`src/rtl/interrupt_controller_pkg.sv`:
```
// Shared definitions for the Z80 interrupt controller: sequencer states,
// interrupt modes and default restart vectors.
package interrupt_controller_pkg;

    typedef enum logic [1:0] {
        IDLE    = 2'd0,
        INT_ACK = 2'd1,
        INT_VEC = 2'd2
    } int_state_t;

    typedef enum logic [1:0] {
        IM0 = 2'd0,
        IM1 = 2'd1,
        IM2 = 2'd2
    } im_t;

    localparam logic [15:0] DEFAULT_NMI_VECTOR = 16'h0066;
    localparam logic [15:0] DEFAULT_IM1_VECTOR = 16'h0038;

endpackage

```
`src/rtl/interrupt_controller_nmi_edge_latch.sv`:
```
// NMI rising-edge detector and pending latch; a new edge in the clearing
// cycle keeps the latch set so no NMI is lost.
module nmi_edge_latch (
    input  logic clk,
    input  logic reset,
    input  logic nmi,
    input  logic clear,
    output logic pending
);

    logic nmi_q;
    logic rise;

    assign rise = nmi && !nmi_q;

    always_ff @(posedge clk) begin
        if (reset) begin
            nmi_q   <= 1'b0;
            pending <= 1'b0;
        end else begin
            nmi_q <= nmi;
            if (rise)
                pending <= 1'b1;
            else if (clear)
                pending <= 1'b0;
        end
    end

endmodule

```
`src/rtl/interrupt_controller.sv`:
```
// Z80 INT/NMI acceptance at instruction boundaries, INTA handshake and
// restart vector generation for IM 0/1/2.
module interrupt_controller
    import interrupt_controller_pkg::*;
#(
    parameter logic [15:0] NMI_VECTOR = DEFAULT_NMI_VECTOR,
    parameter logic [15:0] IM1_VECTOR = DEFAULT_IM1_VECTOR
) (
    input  logic        clk,
    input  logic        reset,
    input  logic        nmi,
    input  logic        irq,
    input  logic        iff1,
    input  logic        delayed_enable_interrupts,
    input  logic [7:0]  reg_i,
    input  logic        next_insn_done,
    input  logic        halted,
    input  logic        im_wr,
    input  logic [1:0]  im_in,
    input  logic        inta_done,
    input  logic [7:0]  inta_data,
    output logic        inta_req,
    output logic        accept_nmi,
    output logic        disable_interrupts,
    output logic        vector_valid,
    output logic        vector_indirect,
    output logic [15:0] vector_addr,
    output logic [1:0]  reg_im,
    output logic        nmi_pending,
    output logic [1:0]  state_dbg
);

    // Handshake: inta_req stays high from the accepting edge until the
    // cycle in which the bus sequencer reports inta_done; the byte on
    // inta_data is captured in that cycle.

    int_state_t state, next_state;
    logic [7:0] vec_data;
    logic       boundary;
    logic       take_nmi;
    logic       take_int;
    logic       in_vec;

    assign boundary = next_insn_done || halted;
    assign take_nmi = !reset && (state == IDLE) && boundary && nmi_pending;
    assign take_int = !reset && (state == IDLE) && boundary && !nmi_pending
                      && irq && iff1 && !delayed_enable_interrupts;
    assign in_vec   = !reset && (state == INT_VEC);

    nmi_edge_latch u_nmi_latch (
        .clk     (clk),
        .reset   (reset),
        .nmi     (nmi),
        .clear   (take_nmi),
        .pending (nmi_pending)
    );

    always_ff @(posedge clk) begin
        if (reset) begin
            state    <= IDLE;
            reg_im   <= IM0;
            vec_data <= 8'h00;
        end else begin
            state <= next_state;
            if (im_wr)
                reg_im <= (im_in == 2'd3) ? IM0 : im_in;
            if (state == INT_ACK && inta_done)
                vec_data <= inta_data;
        end
    end

    always_comb begin
        next_state = state;
        case (state)
            IDLE:    if (take_int) next_state = INT_ACK;
            INT_ACK: if (inta_done) next_state = INT_VEC;
            INT_VEC: next_state = IDLE;
            default: next_state = IDLE;
        endcase
    end

    always_comb begin
        vector_addr     = 16'h0000;
        vector_indirect = 1'b0;
        if (take_nmi) begin
            vector_addr = NMI_VECTOR;
        end else if (in_vec) begin
            case (reg_im)
                IM1: vector_addr = IM1_VECTOR;
                IM2: begin
                    vector_addr     = {reg_i, vec_data & 8'hFE};
                    vector_indirect = 1'b1;
                end
                // IM 0 only honours RST opcodes on the data bus
                default: vector_addr = {8'h00, vec_data & 8'h38};
            endcase
        end
    end

    assign inta_req           = (state == INT_ACK);
    assign accept_nmi         = take_nmi;
    assign disable_interrupts = take_int;
    assign vector_valid       = take_nmi || in_vec;
    assign state_dbg          = state;

endmodule

```
`config.mk`:
```
export PLATFORM = asap7
export DESIGN_NAME = interrupt_controller
export DESIGN_NICKNAME = d
export VERILOG_FILES = /design/src/rtl/interrupt_controller_pkg.sv /design/src/rtl/interrupt_controller_nmi_edge_latch.sv /design/src/rtl/interrupt_controller.sv
export SDC_FILE = /design/constraint.sdc
export NUM_CORES = 1
export LEC_CHECK = 0
export ABC_AREA = 1
export BUFFER_PORTS_ARGS = -buffer_cell BUFx4_ASAP7_75t_R
export CAP_MARGIN = 20
export CORE_AREA = 1.5 1.5 6.7 6.9
export CORNER = TC
export DETAILED_ROUTE_END_ITERATION = 12
export DIE_AREA = 0 0 8.2 8.4
export PLACE_DENSITY = 0.83
export SLEW_MARGIN = 20
export SYNTH_ARGS = -nofsm -noshare
export SYNTH_HDL_FRONTEND = slang
export SYNTH_SLANG_ARGS = --single-unit
```
`constraint.sdc`:
```
# times in ps, capacitances in fF
create_clock -name clk -period 290 [get_ports clk]
set_clock_uncertainty 10 [all_clocks]
set_input_delay 29 -clock clk [delete_from_list [all_inputs] [get_ports clk]]
set_output_delay 29 -clock clk [all_outputs]
set_load 5 [all_outputs]
```
`asap7_excerpts/config.mk`:
```
# Some lines of asap7/config.mk
# A value set with ?= is a default, which the design's own settings replace.
export DONT_USE_CELLS          = *x1p*_ASAP7* *xp*_ASAP7*
export DONT_USE_CELLS          += SDF* ICG*
export PLACE_DENSITY ?= 0.60
export MIN_ROUTING_LAYER       ?= M2
export MIN_CLK_ROUTING_LAYER   ?= M4
export MAX_ROUTING_LAYER       ?= M7
```
`asap7_excerpts/tech.lef`:
```
# Some lines of asap7/lef/asap7_tech_1x_201209.lef
LAYER M1
  TYPE ROUTING ;
  DIRECTION VERTICAL ;
  PITCH 0.036 ;
  WIDTH 0.018 ;
END M1
LAYER M2
  TYPE ROUTING ;
  DIRECTION HORIZONTAL ;
  WIDTH 0.018 ;
  PITCH 0.045 0.036 ;
END M2
LAYER M3
  TYPE ROUTING ;
  DIRECTION VERTICAL ;
  PITCH 0.036 ;
  WIDTH 0.018 ;
END M3
LAYER M4
  TYPE ROUTING ;
  DIRECTION HORIZONTAL ;
  PITCH 0.048 ;
  WIDTH 0.024 ;
END M4
LAYER M5
  TYPE ROUTING ;
  DIRECTION VERTICAL ;
  PITCH 0.048 ;
  WIDTH 0.024 ;
END M5
LAYER M6
  TYPE ROUTING ;
  DIRECTION HORIZONTAL ;
  PITCH 0.064 ;
  WIDTH 0.032 ;
END M6
LAYER M7
  TYPE ROUTING ;
  DIRECTION VERTICAL ;
  PITCH 0.064 ;
  WIDTH 0.032 ;
  TYPE ROUTING ;
  DIRECTION VERTICAL ;
END M7
# Some lines of asap7/lef/asap7sc7p5t_28_R_1x_220121a.lef
SITE asap7sc7p5t
  CLASS CORE ;
  SIZE 0.054 BY 0.270 ;
END asap7sc7p5t
```
`asap7_excerpts/setRC.tcl`:
```
# Some lines of asap7/setRC.tcl
# Resistance in kohm and capacitance in fF, per um of wire. Final timing uses extracted values instead.
set_layer_rc -layer M2 -resistance 4.62311E-02 -capacitance 1.84542E-01
set_layer_rc -layer M3 -resistance 3.63251E-02 -capacitance 1.53955E-01
set_layer_rc -layer M4 -resistance 2.03083E-02 -capacitance 1.89434E-01
set_layer_rc -layer M5 -resistance 1.93005E-02 -capacitance 1.71593E-01
set_layer_rc -layer M6 -resistance 1.18619E-02 -capacitance 1.76146E-01
set_layer_rc -layer M7 -resistance 1.25311E-02 -capacitance 1.47030E-01
set_wire_rc -signal -resistance 3.23151E-02 -capacitance 1.73323E-01
set_wire_rc -clock -resistance 5.13971E-02 -capacitance 1.44549E-01
```
`asap7_excerpts/cells.lib`:
```
/* Parts of the Liberty data used for synthesis and timing (excerpt, values as in the source).
   Cells: for some kinds of gate, the type with the most total area after synthesis (run 1). Some
   cells of the worst setup path after layout (run 1) are included. Delay tables are given for some
   arcs of that path, cut to the rows and columns near its slews and loads. Of an arc's conditions,
   only those that set its delay on the path are kept. All files have the units and conditions of
   the first. Other cells, attributes and tables are omitted. */
/* asap7/lib/NLDM/asap7sc7p5t_INVBUF_RVT_TT_nldm_220122.lib.gz */
library (asap7sc7p5t_INVBUF_RVT_TT_nldm_211120) {
  delay_model : table_lookup;
  capacitive_load_unit (1,ff);
  leakage_power_unit : "1pW";
  time_unit : "1ps";
  voltage_unit : "1V";
  nom_temperature : 25;
  nom_voltage : 0.7;
  operating_conditions (PVT_0P7V_25C) {
    process : 1;
    temperature : 25;
    voltage : 0.7;
  }
  lu_table_template (delay_template_7x7_x1) {
    variable_1 : input_net_transition;
    variable_2 : total_output_net_capacitance;
  }
  cell (BUFx4_ASAP7_75t_R) {
    area : 0.10206;
    pin (Y) {
      direction : output;
      function : "A";
      timing () {
        related_pin : "A";
        timing_sense : positive_unate;
        timing_type : combinational;
        cell_fall (delay_template_7x7_x1) {
          index_1 ("10, 20, 40");
          index_2 ("2.88, 5.76");
          values ( \
            "27.8941, 31.5193", \
            "31.4725, 35.1102", \
            "38.9116, 42.5448" \
          );
        }
      }
    }
    pin (A) {
      direction : input;
      capacitance : 0.538751;
    }
  }
}
/* asap7/lib/NLDM/asap7sc7p5t_OA_RVT_TT_nldm_211120.lib.gz */
library (asap7sc7p5t_OA_RVT_TT_nldm_211120) {
  lu_table_template (delay_template_7x7_x1) {
    variable_1 : input_net_transition;
    variable_2 : total_output_net_capacitance;
  }
  cell (OAI21x1_ASAP7_75t_R) {
    area : 0.11664;
    leakage_power () {
      value : 140.085;
    }
    pin (Y) {
      direction : output;
      function : "(!A1 * !A2) + (!B)";
      timing () {
        related_pin : "B";
        timing_sense : negative_unate;
        timing_type : combinational;
        when : "(!A1 * A2)";
        cell_fall (delay_template_7x7_x1) {
          index_1 ("20, 40, 80");
          index_2 ("0.72, 1.44, 2.88");
          values ( \
            "12.418, 15.0063, 19.373", \
            "15.9785, 19.4435, 25.0625", \
            "20.6534, 25.3402, 32.9824" \
          );
        }
      }
    }
    pin (A1) {
      direction : input;
      capacitance : 1.1124;
    }
    pin (A2) {
      direction : input;
      capacitance : 0.952497;
    }
    pin (B) {
      direction : input;
      capacitance : 1.25069;
    }
  }
}
/* asap7/lib/NLDM/asap7sc7p5t_SEQ_RVT_TT_nldm_220123.lib */
library (asap7sc7p5t_SEQ_RVT_TT_nldm_220123) {
  lu_table_template (delay_template_7x7) {
    variable_1 : input_net_transition;
    variable_2 : total_output_net_capacitance;
  }
  cell (DFFHQNx1_ASAP7_75t_R) {
    area : 0.2916;
    leakage_power () {
      value : 229.737;
    }
    pin (QN) {
      direction : output;
      function : "IQN";
    }
    pin (CLK) {
      direction : input;
      capacitance : 0.474736;
    }
    pin (D) {
      direction : input;
      capacitance : 0.558822;
    }
    ff (IQN,IQNN) {
      clocked_on : "CLK";
      next_state : "!D";
    }
  }
  cell (DFFHQNx2_ASAP7_75t_R) {
    area : 0.30618;
    pin (QN) {
      direction : output;
      function : "IQN";
      timing () {
        related_pin : "CLK";
        timing_sense : non_unate;
        timing_type : rising_edge;
        cell_fall (delay_template_7x7) {
          index_1 ("10, 20, 40, 80");
          index_2 ("1.44, 2.88, 5.76, 11.52");
          values ( \
            "58.7106, 64.7409, 74.138, 87.8668", \
            "62.0202, 68.0518, 77.445, 91.1746", \
            "67.6857, 73.7106, 83.1076, 96.8401", \
            "75.4957, 81.5261, 90.9239, 104.661" \
          );
        }
      }
    }
    pin (CLK) {
      direction : input;
      capacitance : 0.474859;
    }
    pin (D) {
      direction : input;
      capacitance : 0.559029;
    }
    ff (IQN,IQNN) {
      clocked_on : "CLK";
      next_state : "!D";
    }
  }
}
/* asap7/lib/NLDM/asap7sc7p5t_SIMPLE_RVT_TT_nldm_211120.lib.gz */
library (asap7sc7p5t_SIMPLE_RVT_TT_nldm_211120) {
  lu_table_template (delay_template_7x7_x1) {
    variable_1 : input_net_transition;
    variable_2 : total_output_net_capacitance;
  }
  cell (NAND2x2_ASAP7_75t_R) {
    area : 0.1458;
    pin (Y) {
      direction : output;
      function : "(!A) + (!B)";
      timing () {
        related_pin : "B";
        timing_sense : negative_unate;
        timing_type : combinational;
        cell_rise (delay_template_7x7_x1) {
          index_1 ("20, 40, 80");
          index_2 ("5.76, 11.52");
          values ( \
            "22.8014, 34.3481", \
            "30.0821, 42.0118", \
            "40.9095, 56.0028" \
          );
        }
      }
    }
    pin (A) {
      direction : input;
      capacitance : 1.92205;
    }
    pin (B) {
      direction : input;
      capacitance : 2.03952;
    }
  }
  cell (NAND3x1_ASAP7_75t_R) {
    area : 0.16038;
    leakage_power () {
      value : 116.986;
    }
    pin (Y) {
      direction : output;
      function : "(!A) + (!B) + (!C)";
    }
    pin (A) {
      direction : input;
      capacitance : 1.29358;
    }
    pin (B) {
      direction : input;
      capacitance : 1.26033;
    }
    pin (C) {
      direction : input;
      capacitance : 1.208;
    }
  }
  cell (NOR2x1_ASAP7_75t_R) {
    area : 0.08748;
    pin (Y) {
      direction : output;
      function : "(!A * !B)";
      timing () {
        related_pin : "A";
        timing_sense : negative_unate;
        timing_type : combinational;
        cell_fall (delay_template_7x7_x1) {
          index_1 ("20, 40");
          index_2 ("0.72, 1.44, 2.88");
          values ( \
            "13.661, 16.4268, 21.2972", \
            "18.1092, 21.9899, 28.065" \
          );
        }
      }
    }
    pin (A) {
      direction : input;
      capacitance : 1.00136;
    }
    pin (B) {
      direction : input;
      capacitance : 1.01718;
    }
  }
}
```
**Word-level counts from Yosys, hierarchy flattened**

Index checks and enable logic that the tools add are counted.

- Bits in registers: 14
- Input port bits: 28
- Output and inout port bits: 26
- Word-level logic and storage cells: 43

- Equal/unequal tests: 7
- Muxes and demuxes: 12
- Reduce and logical (&&, ||, !) cells: 19

Operators by type and width:

| cell | number |
|---|---|
| 16-bit two-way mux | 2 |
| 16-bit case mux with 2 select lines | 1 |
| 1-bit logical AND | 10 |
| 2-bit == test, second input constant | 3 |
| 2-bit two-way mux | 3 |
| 1-bit two-way mux | 5 |
| 2-bit by 1-bit == test with 1-bit output, second input constant | 2 |
| 1-bit zero test | 4 |
| 2-bit != test, second input constant | 2 |
| 2-bit case mux with 2 select lines | 1 |
| 2-bit zero test | 1 |
| 1-bit logical OR | 2 |
| 2-bit AND reduction | 1 |
| 2-bit nonzero test | 1 |

**Depth between registers and ports, before layout**

Gate-level depths: netlist (run 1).

- Depth after elaboration: 9
- Mapped depth: 4

**Hierarchy**

A second synthesis (run 1) with hierarchy kept.

- Cells, all modules: 108
- Area, all modules: 12.845 µm²

Modules (own cells, without submodules):

| module | times used | cells an instance | area an instance (µm²) | seq. area each (µm²) |
|---|---|---|---|---|
| interrupt_controller | 1 | 98 | 11.416 | 3.208 |
| nmi_edge_latch | 1 | 10 | 1.429 | 0.583 |

**Worst setup path after synthesis (run 1)**

Ideal clock, no wire load.

- Path kind: reg2out
- Start point: register state[0] (netlist: state_dbg[0])
- End point: output vector_addr[10]
- Arrival: 183.6 ps
- Slack: 67.4 ps
- Cell stages (with the launch flop): 5
- Path buffers: 1
- Cell sequence: DFFHQNx1 -> INVx3 -> NOR3x2 -> BUFx3 -> AND3x1

- Longest elaborated chain between the ends: 5
- Elaborated cells on any way between the ends: 8
- Classes of those cells: eq/ne (1); mux (2); reduce/logical (5)

Ends and longest elaborated chain:

| what | RTL line | source |
|---|---|---|
| from (decl) | interrupt_controller.sv:37 | `int_state_t state, next_state;` |
| from (signal assigned) | interrupt_controller.sv:64 | `state <= next_state;` |
| 2-bit zero test | interrupt_controller.sv:45 | `assign take_nmi = !reset && (state == IDLE) && boundary && nmi_pending;` |
| 1-bit logical AND (3 in series) | interrupt_controller.sv:45 |  |
| 16-bit two-way mux * | interrupt_controller.sv:85 | `if (take_nmi) begin` |
| to (decl) | interrupt_controller.sv:27 | `output logic [15:0] vector_addr,` |

Every way passes the cells marked *; elsewhere a longest branch is shown, timed or not.

**Worst setup path in the final report (run 1)**

- Start point: register state[1] (netlist: state_dbg[1])
- End point: output vector_addr[6]

Same word-level chain as after synthesis.

**Cells and area after synthesis (run 1), for the excerpt's cell types**

Instances and area:

| cell | number | area (µm²) |
|---|---|---|
| DFFHQNx1 | 13 | 3.791 |
| OAI21x1 | 12 | 1.400 |
| NAND3x1 | 8 | 1.283 |
| NOR2x1 | 10 | 0.875 |
| NAND2x2 | 1 | 0.146 |
| types not in the excerpt (17) | 60 | 5.074 |
| total | 104 | 12.568 |

**Slew, load and delay along the final worst setup path (run 1)**

Loads are pin plus wire capacitance. Wire resistance can move a delay away from a plain table lookup.

- Path kind: reg2out
- Launch clock arrival: 40.7 ps

Arc by arc:

| cell | timing arc | transitions | wire delay to the input (ps) | input transition (ps) | fanout | load (fF) | arc delay (ps) |
|---|---|---|---|---|---|---|---|
| DFFHQNx2 | CLK to QN | rise to fall | 0.0 | 23.3 | 4 | 5.49 | 77.3 |
| NAND2x1 | B to Y | fall to rise | 0.3 | 40.5 | 1 | 1.05 | 20.0 |
| NOR2x1 | A to Y | rise to fall | 0.1 | 23.1 | 2 | 2.75 | 21.8 |
| NAND2x2 | B to Y | fall to rise | 0.2 | 26.2 | 6 | 7.14 | 27.3 |
| OAI21x1 | B to Y | rise to fall | 1.2 | 41.5 | 1 | 0.65 | 15.8 |
| BUFx4 | A to Y | fall to fall | 0.1 | 16.5 | 1 | 5.19 | 32.9 |

- Arrival: 238.2 ps
- Required time: 251.0 ps
- Slack: 12.8 ps

==> results of run 1 <==
-- metrics by stage --
stage / power [mW] / instances / area (um2) / setup WS [ps] / hold WS (ps)
CTS: 0.121 / 193 / 18.9 / 3.64 / 3.26
finish: 0.120 / 195 / 19.1 / 12.8 / 4.30
global placement: 0.0912 / 189 / 18.5 / 34.9 / 51.5
global route: 0.124 / 195 / 19.1 / 3.33 / 1.48
detailed placement: 0.0915 / 189 / 18.5 / 30.8 / 52.4
floorplan: 0.0766 / 104 / 12.6 / 67.4 / 26.0
-- critical path: stages, from the launching register on --
cell      delay, ps
DFFHQNx2         77
NAND2x1          20
NOR2x1           22
NAND2x2          27
OAI21x1          16
BUFx4            33
-- where the power goes --
group	switching [mW]	internal (mW)
clock	0.0166	0.0140
sequential	0.00133	0.0545
combinational	0.0178	0.0156
total	0.0358	0.0842
-- layer usage --
layer / share of wire / track usage
M3: 0.42 / 0.102
M6: 0 / 0
M5: 0.079 / 0.0338
M4: 0.12 / 0.0260
M7: 0 / 0
M2: 0.38 / 0.123
-- final cells by class --
cell class	instances	area, um2
multi-input combinational	66	7.42
fill	168	7.54
tie	1	0.0437
inverter	20	1.01
timing repair buffer	53	5.38
sequential	13	3.81
tap	38	1.11
clock buffer	4	0.292
-- cells in the mapped netlist --
master	instances	area share
NAND2x2	1	0.012
TIELOx1	1	0.0035
INVx3	1	0.0058
OA21x2	4	0.032
AND2x2	1	0.0070
AND3x2	1	0.0081
INVx5	1	0.0081
BUFx2	1	0.0058
AOI21x1	7	0.065
NAND3x1	8	0.10
OAI21x1	12	0.11
INVx1	15	0.052
NOR2x1	10	0.070
NOR3x2	1	0.023
INVx2	3	0.014
BUFx3	2	0.014
NAND2x1	7	0.049
DFFHQNx1	13	0.30
BUFx4f	1	0.0093
AO21x1	2	0.014
AND3x1	10	0.070
NOR2x2	2	0.023
-- worst min path at each step --
stage / from / endpoint
finish: nmi / u_nmi_latch.nmi_q
detailed placement: nmi / u_nmi_latch.nmi_q
global placement: nmi / u_nmi_latch.nmi_q
floorplan: nmi / u_nmi_latch.nmi_q
CTS: nmi / u_nmi_latch.nmi_q
global route: nmi / u_nmi_latch.nmi_q
-- layout by cell type (no fill, tap or decap), drive strengths merged --
cell,count
BUF,57
INV,20
DFFHQN,13
OAI21,12
NOR2,12
AND3,11
NAND3,8
NAND2,8
AOI21,7
OA21,4
AO21,2
NOR3,1
AND2,1
TIELO,1
-- registers in the layout, indices dropped and copies added (netlist names) --
signal               flops
state_dbg                2
vec_data                 7
u_nmi_latch.nmi_q        1
u_nmi_latch.pending      1
reg_im                   2
-- timing repair --
action / in CTS / in global routing
endpoints found under the hold margin: 0 / 0
gates resized for setup: 2 / 0
setup buffers: 0 / 2
setup endpoints to repair: 6 / 7
-- cells by family (layout without fill, tap and decap cells) --
logic type,count (synthesis),count (layout),share of synthesized area
AND/OR/NAND/NOR,41,41,0.363
AO/OA/AOI/OAI,25,25,0.223
buffers and inverters,24,77,0.109
flip-flops,13,13,0.302
other,1,1,0.00348
==> flow_summary.toml, run 1 <==
[detailed_routing]
wl_per_cell_um = 1.56
wl_m4_um = 37
vias = 1039
route.m3.wl_um = 127
drt-total-wl_um = 304
drc = 0
drtIter0Drc = 16
final_antenna_net_count = 0
viasPerCell = 5.33
dr.pass1.iters = 2
wl_m2_um = 114

[critical_path]
end_kind = "output pin"
required_ps = 251
startpoint = "state_dbg[1]"
arrival_ps = 238
worst_r2r_endpoint = "state_dbg[1]"
reg2reg_depth = 4
crit_fanout = 6
cp-endpoint = "vector_addr[6]"
r2r_setup_slack_ps = 89
crit_path_start_kind = "register"
critPathKind = "register to output pin"
reg2reg_from = "state_dbg[1]"

[synthesis]
yosys_warnings = 1
syn_nets = 132
ys_ff_latch = 13
avgSynthCellArea_um2 = 0.121
synth_area_um2 = 12.6
synth-seq-area-share = 0.302
synth_cells = 104
synth_cell_types = 22

[timing]
period_share = 0.956
setup_viol = 0
timing.final.max_slew_violations = 0
rsz0062_at_grt = "false"
hold_viol_final = 0
fmax_ghz = 3.61
fin_crit_ps = 277
worst_pin_slew_ps = 76.9
tns_ps = 0
slew-limit-headroom = 0.760

[grt]
grt_util_all_layers = 0.0577
grt_max_degree = 13
grt_pass1_vias = 1058
grt_pass1_wl_um = 505
grt_overflow = 0

[clock_tree]
htreeDepth = 1
clock_latency_ps = 41
numCtsBuffers = 3
cts-root-buf = "BUFx2"
cts_tree = "done"
clk_pin_slew_ps = 23
clock-sinks = 13
cts_hold_buffers = 0
clock_path_buffers = 2

[floorplan]
num_rows = 19
coreArea_um2 = 26.6
die_w_um = 8.20
dieHeight_um = 8.40
dieArea_um2 = 68.9
io_pins = 54
start_util = 0.473

[run_status]
status = "complete, no violations"

[final_layout]
area_growth_pct = 51.6
layout-drive-gt1-share = 0.471
antenna_cells = 0
final_nets = 186
utilization = 0.717

[placed_design]
port_buffers = 51
hpwl_um = 266
gp_congestion = 0.471

[power_and_ir_drop]
ir_drop_mv = 2.88
leakagePower_nw = 19.6
power_density_mw_per_mm2 = 6290

[min_path]
hold_path.class = "input port to register"
min_path_cells = 2

[run]
max_cap_violations = 0
No activity file was read; power rests on OpenSTA's default activity.
==> run 2, diff against run 1 <==
- CORE_AREA: 1.5 1.5 6.7 6.9 -> 1 1 6.2 6.4
- DIE_AREA: 0 0 8.2 8.4 -> 0 0 7.2 7.4
- PLACE_DENSITY: 0.83 -> not set
- PLACE_DENSITY_LB_ADDON: not set -> 0.25
==> run 2 against run 1 <==
Design area up 0.15%. Non-clock buffer count rose by 1. Fmax decreased by 0.76%. Critical endpoint is now vector_addr[5]. First-iteration DRC count fell by 6.3%. Hold slack better by 0.15 ps. Cell count is 0.51% higher. Critical path type unchanged. Largest power group unchanged.
==> flow_summary.toml, run 2 (synthesized netlist as in run 1, its figures left out) <==
[grt]
grt_util_all_layers = 0.0666
gr-usage-m4 = 0.0271
grt_pass1_vias = 1065
busiest_layer = "M3"
grt_util_m2 = 0.123
grt_overflow = 0
grt_pass1_wl_um = 442
grt_use_m3 = 0.139
grt_max_degree = 12

[clock_tree]
clock_latency_ps = 40
clk_pin_slew_ps = 23
clock-sinks = 13
htreeDepth = 1
numCtsBuffers = 3
cts_tree = "done"
cts-root-buf = "BUFx2"
clock_path_buffers = 2
cts_hold_buffers = 0

[detailed_routing]
dr.pass1.iters = 2
route.m3.wl_um = 133
drt-total-wl_um = 277
drc = 0
vias = 1059
final_antenna_net_count = 0
wl_m2_um = 84
wl_per_cell_um = 1.41
viasPerCell = 5.40
drtIter0Drc = 15
wl_m4_um = 31

[final_layout]
seq_area_um2 = 3.81
antenna_cells = 0
multi_input_area_um2 = 7.36
layout-drive-gt1-share = 0.468
final_nets = 187
layout_commonest_cell = "BUFx4"
area_growth_pct = 51.9
largest_register = "vec_data"
final_cell_mix = "BUFx4, INVx1, OAI21x1, DFFHQNx1"
largest_reg_flops = 7
fin_area_um2 = 19.1
utilization = 0.725
fillers = 161

[timing]
fmax_ghz = 3.58
setup_viol = 0
hold_viol_final = 0
tns_ps = 0
rsz0062_at_grt = "false"
slew-limit-headroom = 0.746
period_share = 0.963
fin_crit_ps = 279
timing.final.max_slew_violations = 0
worst_pin_slew_ps = 81.1
fin_ws_ps = 10.6

[placed_design]
port_buffers = 51
place_area_um2 = 18.6
place_ws_ps = 45.7
hpwl_um = 238
gp_congestion = 0.503

[run_status]
status = "complete, no violations"

[run]
max_cap_violations = 0

[critical_path]
cpPeakStageDelay_ps = 77
crit_path_start_kind = "register"
crit_chain = "NAND2x1 > NOR2x1 > NAND2x2 > OAI21x1 > BUFx4"
critPathKind = "register to output pin"
required_ps = 251
arrival_ps = 240
crit_fanout = 6
reg2reg_depth = 4
cp_slowest_cell = "DFFHQNx2"
end_kind = "output pin"

[floorplan]
start_util = 0.478
num_rows = 19
die_w_um = 7.20
dieArea_um2 = 53.3
io_pins = 54
coreArea_um2 = 26.3
dieHeight_um = 7.40

[min_path]
min_path_cells = 2
hold_path.class = "input port to register"

[power_and_ir_drop]
leakagePower_nw = 19.7
ir_drop_mv = 3.09
power_density_mw_per_mm2 = 6290
-- run 2: cell types whose count changed in the layout (fill, tap and decap cells not counted), sizes merged --
cell  delta
BUF      +1
-- run 2: where the power goes --
part / total (mW) / internal, mW / leakage, nW / switching, mW
Sequential: 0.0558 / 0.0545 / 2.93 / 0.00131
Combinational: 0.0334 / 0.0156 / 16.5 / 0.0177
Clock: 0.0308 / 0.0140 / 0.273 / 0.0167
Total: 0.120 / 0.0842 / 19.7 / 0.0358
-- run 2: cell type report --
cell class | instances | share of cell area
multi-input combinational | 66 | 0.386
timing repair buffer | 54 | 0.286
sequential | 13 | 0.199
tap | 38 | 0.0581
inverter | 20 | 0.0527
clock buffer | 4 | 0.0153
tie | 1 | 0.00229
-- run 2: through the flow --
stage	power (mW)	instances	hold WS (ps)
2_1_floorplan	0.0766	104	26.0
3_3_place_gp	0.0910	190	51.8
3_5_place_dp	0.0914	190	51.8
4_1_cts	0.120	194	3.90
5_1_grt	0.123	196	2.69
6_report	0.120	196	4.45
-- run 2: routing by layer --
layer / vias up / part of all wire
M1: 437 / -
M2: 521 / 0.30
M3: 68 / 0.48
M4: 33 / 0.11
M5: 0 / 0.097
M6: 0 / 0
M7: - / 0
-- run 2: worst max-delay path: cells and delay by family (launching register included) --
family	cells	cell delay, ps
simple gates	3	71
flops	1	77
compound gates	1	16
buf+inv	1	33
-- run 2: repair_timing --
action                                  4_1_cts  5_1_grt
setup buffers                                 0        2
gates resized for setup                       1        0
endpoints found under the setup margin        4        4
-- run 2: final timing paths --
kind                            slack (ps)    startpoint                end
worst max-delay path                    11  state_dbg[1]     vector_addr[5]
worst max register to register          89  state_dbg[1]       state_dbg[1]
worst min register to register          54   vec_data[3]        vec_data[3]
worst min-delay path                     4           nmi  u_nmi_latch.nmi_q
==> run 3, diff against run 2 <==
--- a/config.mk
+++ b/config.mk
@@ -9,11 +9,13 @@
 export BUFFER_PORTS_ARGS = -buffer_cell BUFx4_ASAP7_75t_R
 export CAP_MARGIN = 20
-export CORE_AREA = 1 1 6.2 6.4
+export CORE_AREA = 1 1 6.3 6.5
 export CORNER = TC
 export DETAILED_ROUTE_END_ITERATION = 12
-export DIE_AREA = 0 0 7.2 7.4
+export DIE_AREA = 0 0 7.3 7.5
 export PLACE_DENSITY_LB_ADDON = 0.25
 export SLEW_MARGIN = 20
 export SYNTH_ARGS = -nofsm -noshare
 export SYNTH_HDL_FRONTEND = slang
+export SYNTH_HIERARCHICAL = 1
+export SYNTH_MINIMUM_KEEP_SIZE = 0
 export SYNTH_SLANG_ARGS = --single-unit
--- a/constraint.sdc
+++ b/constraint.sdc
@@ -4,3 +4,3 @@
 set_input_delay 29 -clock clk [delete_from_list [all_inputs] [get_ports clk]]
 set_output_delay 29 -clock clk [all_outputs]
-set_load 5 [all_outputs]
+set_load 1 [all_outputs]
==> run 3 against run 2 <==
Cell count increased by 2.0%. Critical path depth stayed put. Highest routed layer unchanged. Wire length decreased by 2.9%. Sequential power is 0.9% higher. Largest cell class unchanged. Largest power group unchanged. Core utilization shrank 3.9 points. Synthesized area rose by 2.2%.
==> flow_summary.toml, run 3 <==
[run_status]
status = "complete, no violations"

[critical_path]
reg2reg_from = "state_dbg[0]"
cpPeakStageDelay_ps = 74
cp_slowest_cell = "DFFHQNx1"
crit_fanout = 17
worst_r2r_endpoint = "u_nmi_latch/pending"
required_ps = 251
startpoint = "state_dbg[0]"
critPathKind = "register to output pin"
crit_chain = "INVx5 > NOR3x2 > OAI21x1 > NAND2x1 > BUFx4"
arrival_ps = 239
end_kind = "output pin"
cp-endpoint = "vector_addr[5]"
reg2reg_depth = 7
r2r_setup_slack_ps = 67
crit_path_start_kind = "register"

[final_layout]
antenna_cells = 0
layout-drive-gt1-share = 0.475
area_growth_pct = 51.2
largest_register = "vec_data"
fillers = 153
final_nets = 189
final_cell_mix = "BUFx4, INVx1, NAND2x1, DFFHQNx1, AND3x1"
largest_reg_flops = 7
final_cells = 200
utilization = 0.687
layout_commonest_cell = "BUFx4"

[power_and_ir_drop]
p_comb_frac = 0.269
clkPwrFrac = 0.258
sw_frac_of_total = 0.281
leakagePower_nw = 19.7
internal-power_mw = 0.0855
p_switching_mw = 0.0335
pwr-share-seq = 0.473
ir_drop_mv = 3.11
power_density_mw_per_mm2 = 6130

[synthesis]
async_flop_share = 0
yosysMostFrequentCell = "INVx1"
synth_ff_type = "DFFHQNx1"
synth_area_leaders = "DFFHQNx1, NAND2x1, OAI21x1"
yosys.area_share.simple = 0.402
synth_cell_types = 23
ys_ff_latch = 13
yosys_warnings = 33
synthAdderAreaFrac = 0
avgSynthCellArea_um2 = 0.119
yosysTopAreaCell = "DFFHQNx1"
synth_area_um2 = 12.8
synth_comb_area_leader = "simple AND/OR/NAND/NOR gates"
syn_nets = 136
synth_xor_area_frac = 0
synthTopCellsByCount = "INVx1, NAND2x1, DFFHQNx1"
synth_top_area_share = 0.295
synth-seq-area-share = 0.295
synth_compound_area_frac = 0.184
synth_cells = 108

[grt]
grt_util_m2 = 0.126
grt_overflow = 0
grt_use_m3 = 0.128
gr-usage-m4 = 0.0301
grt_pass1_wl_um = 448
grt_pass1_vias = 1065
busiest_layer = "M3"
grt_max_degree = 18
grt_util_all_layers = 0.0631

[clock_tree]
cts_tree = "done"
cts_hold_buffers = 0
clock-sinks = 13
htreeDepth = 1
clock_path_buffers = 2
clk_pin_slew_ps = 24
cts-root-buf = "BUFx2"
clock_latency_ps = 41
numCtsBuffers = 3

[placed_design]
gp_congestion = 0.491
hpwl_um = 225
dp.cells = 195
port_buffers = 51

[detailed_routing]
viasPerCell = 5.18
final_antenna_net_count = 0
route.m3.wl_um = 128
wl_m2_um = 93
vias = 1035
dr.pass1.iters = 2
wl_m4_um = 32
drc = 0
drt-total-wl_um = 269
drtIter0Drc = 9
wl_per_cell_um = 1.35

[timing]
period_share = 0.960
fmax_ghz = 3.59
hold_slack_ps = 5.89
slew-limit-headroom = 0.765
hold_viol_final = 0
timing.final.max_slew_violations = 0
worst_pin_slew_ps = 75.3
setup_viol = 0
fin_crit_ps = 278
rsz0062_at_grt = "false"
tns_ps = 0

[floorplan]
num_rows = 20
die_w_um = 7.30
dieHeight_um = 7.50
start_util = 0.454
coreArea_um2 = 28.3
io_pins = 54
dieArea_um2 = 54.8

[run]
max_cap_violations = 0

[min_path]
hold_path.class = "input port to register"
## run 3: layout make-up
class | count | area (um2) | share of cell area
clock buffer | 4 | 0.292 | 0.0150
multi-input combinational | 69 | 7.71 | 0.397
sequential | 13 | 3.81 | 0.196
tie | 1 | 0.0437 | 0.00225
inverter | 21 | 1.05 | 0.0541
tap | 40 | 1.17 | 0.0601
timing repair buffer | 52 | 5.35 | 0.276
## run 3: kinds of logic (layout without fill, tap and decap cells)
logic type	count (synthesis)	after routing
DFF	13	13
buffers and inverters	25	77
and+or+nand+nor	48	48
other	1	1
AOI/OAI and AO/OA	21	21
## run 3: what timing repair did
| item | 4_1_cts | 5_1_grt |
|---|---|---|
| resized for setup | 3 | 1 |
| pin swaps | 0 | 5 |
| setup buffers | 0 | 1 |
| endpoints found under the setup margin | 6 | 2 |
## run 3: through the flow
| stage | instance area [um2] | total power, mW | setup WS, ps |
|---|---|---|---|
| floorplan | 12.8 | 0.0740 | 48.2 |
| global route | 19.4 | 0.123 | 0.774 |
| CTS | 19.3 | 0.120 | 3.37 |
| global placement | 18.8 | 0.0893 | 38.7 |
| detailed placement | 18.8 | 0.0897 | 36.7 |
| finish | 19.4 | 0.119 | 11.7 |
## run 3: worst min path at each step
stage                     start                 to  slack, ps  cells past startpoint
floorplan                   nmi  u_nmi_latch/nmi_q         26                      1
global route                nmi  u_nmi_latch/nmi_q          4                      2
CTS                         nmi  u_nmi_latch/nmi_q          6                      2
detailed placement  vec_data[3]        vec_data[3]         54                      3
global placement    vec_data[7]        vec_data[7]         53                      3
finish                    reset        vec_data[6]          6                      2
## run 3: worst max-delay path, delay by kind of cell (launching register included)
kind	cells	cell delay (ps)
AO/OA/AOI/OAI	1	22
buffers and inverters	2	43
flip-flops	1	74
AND/OR/NAND/NOR	2	55
## run 3: routing by layer
| metal | vias up | share of wire |
|---|---|---|
| M3 | 68 | 0.48 |
| M5 | 0 | 0.056 |
| M6 | 0 | 0 |
| M1 | 438 | - |
| M4 | 28 | 0.12 |
| M7 | - | 0 |
| M2 | 501 | 0.35 |
## run 3: power by group through the flow
stage	sequential (mW)	clock [mW]	combinational (mW)
4_1_cts	0.0564	0.0312	0.0322
5_1_grt	0.0563	0.0331	0.0334
3_3_place_gp	0.0584	0	0.0309
3_5_place_dp	0.0585	0	0.0313
6_report	0.0563	0.0307	0.0321
2_1_floorplan	0.0583	0	0.0156
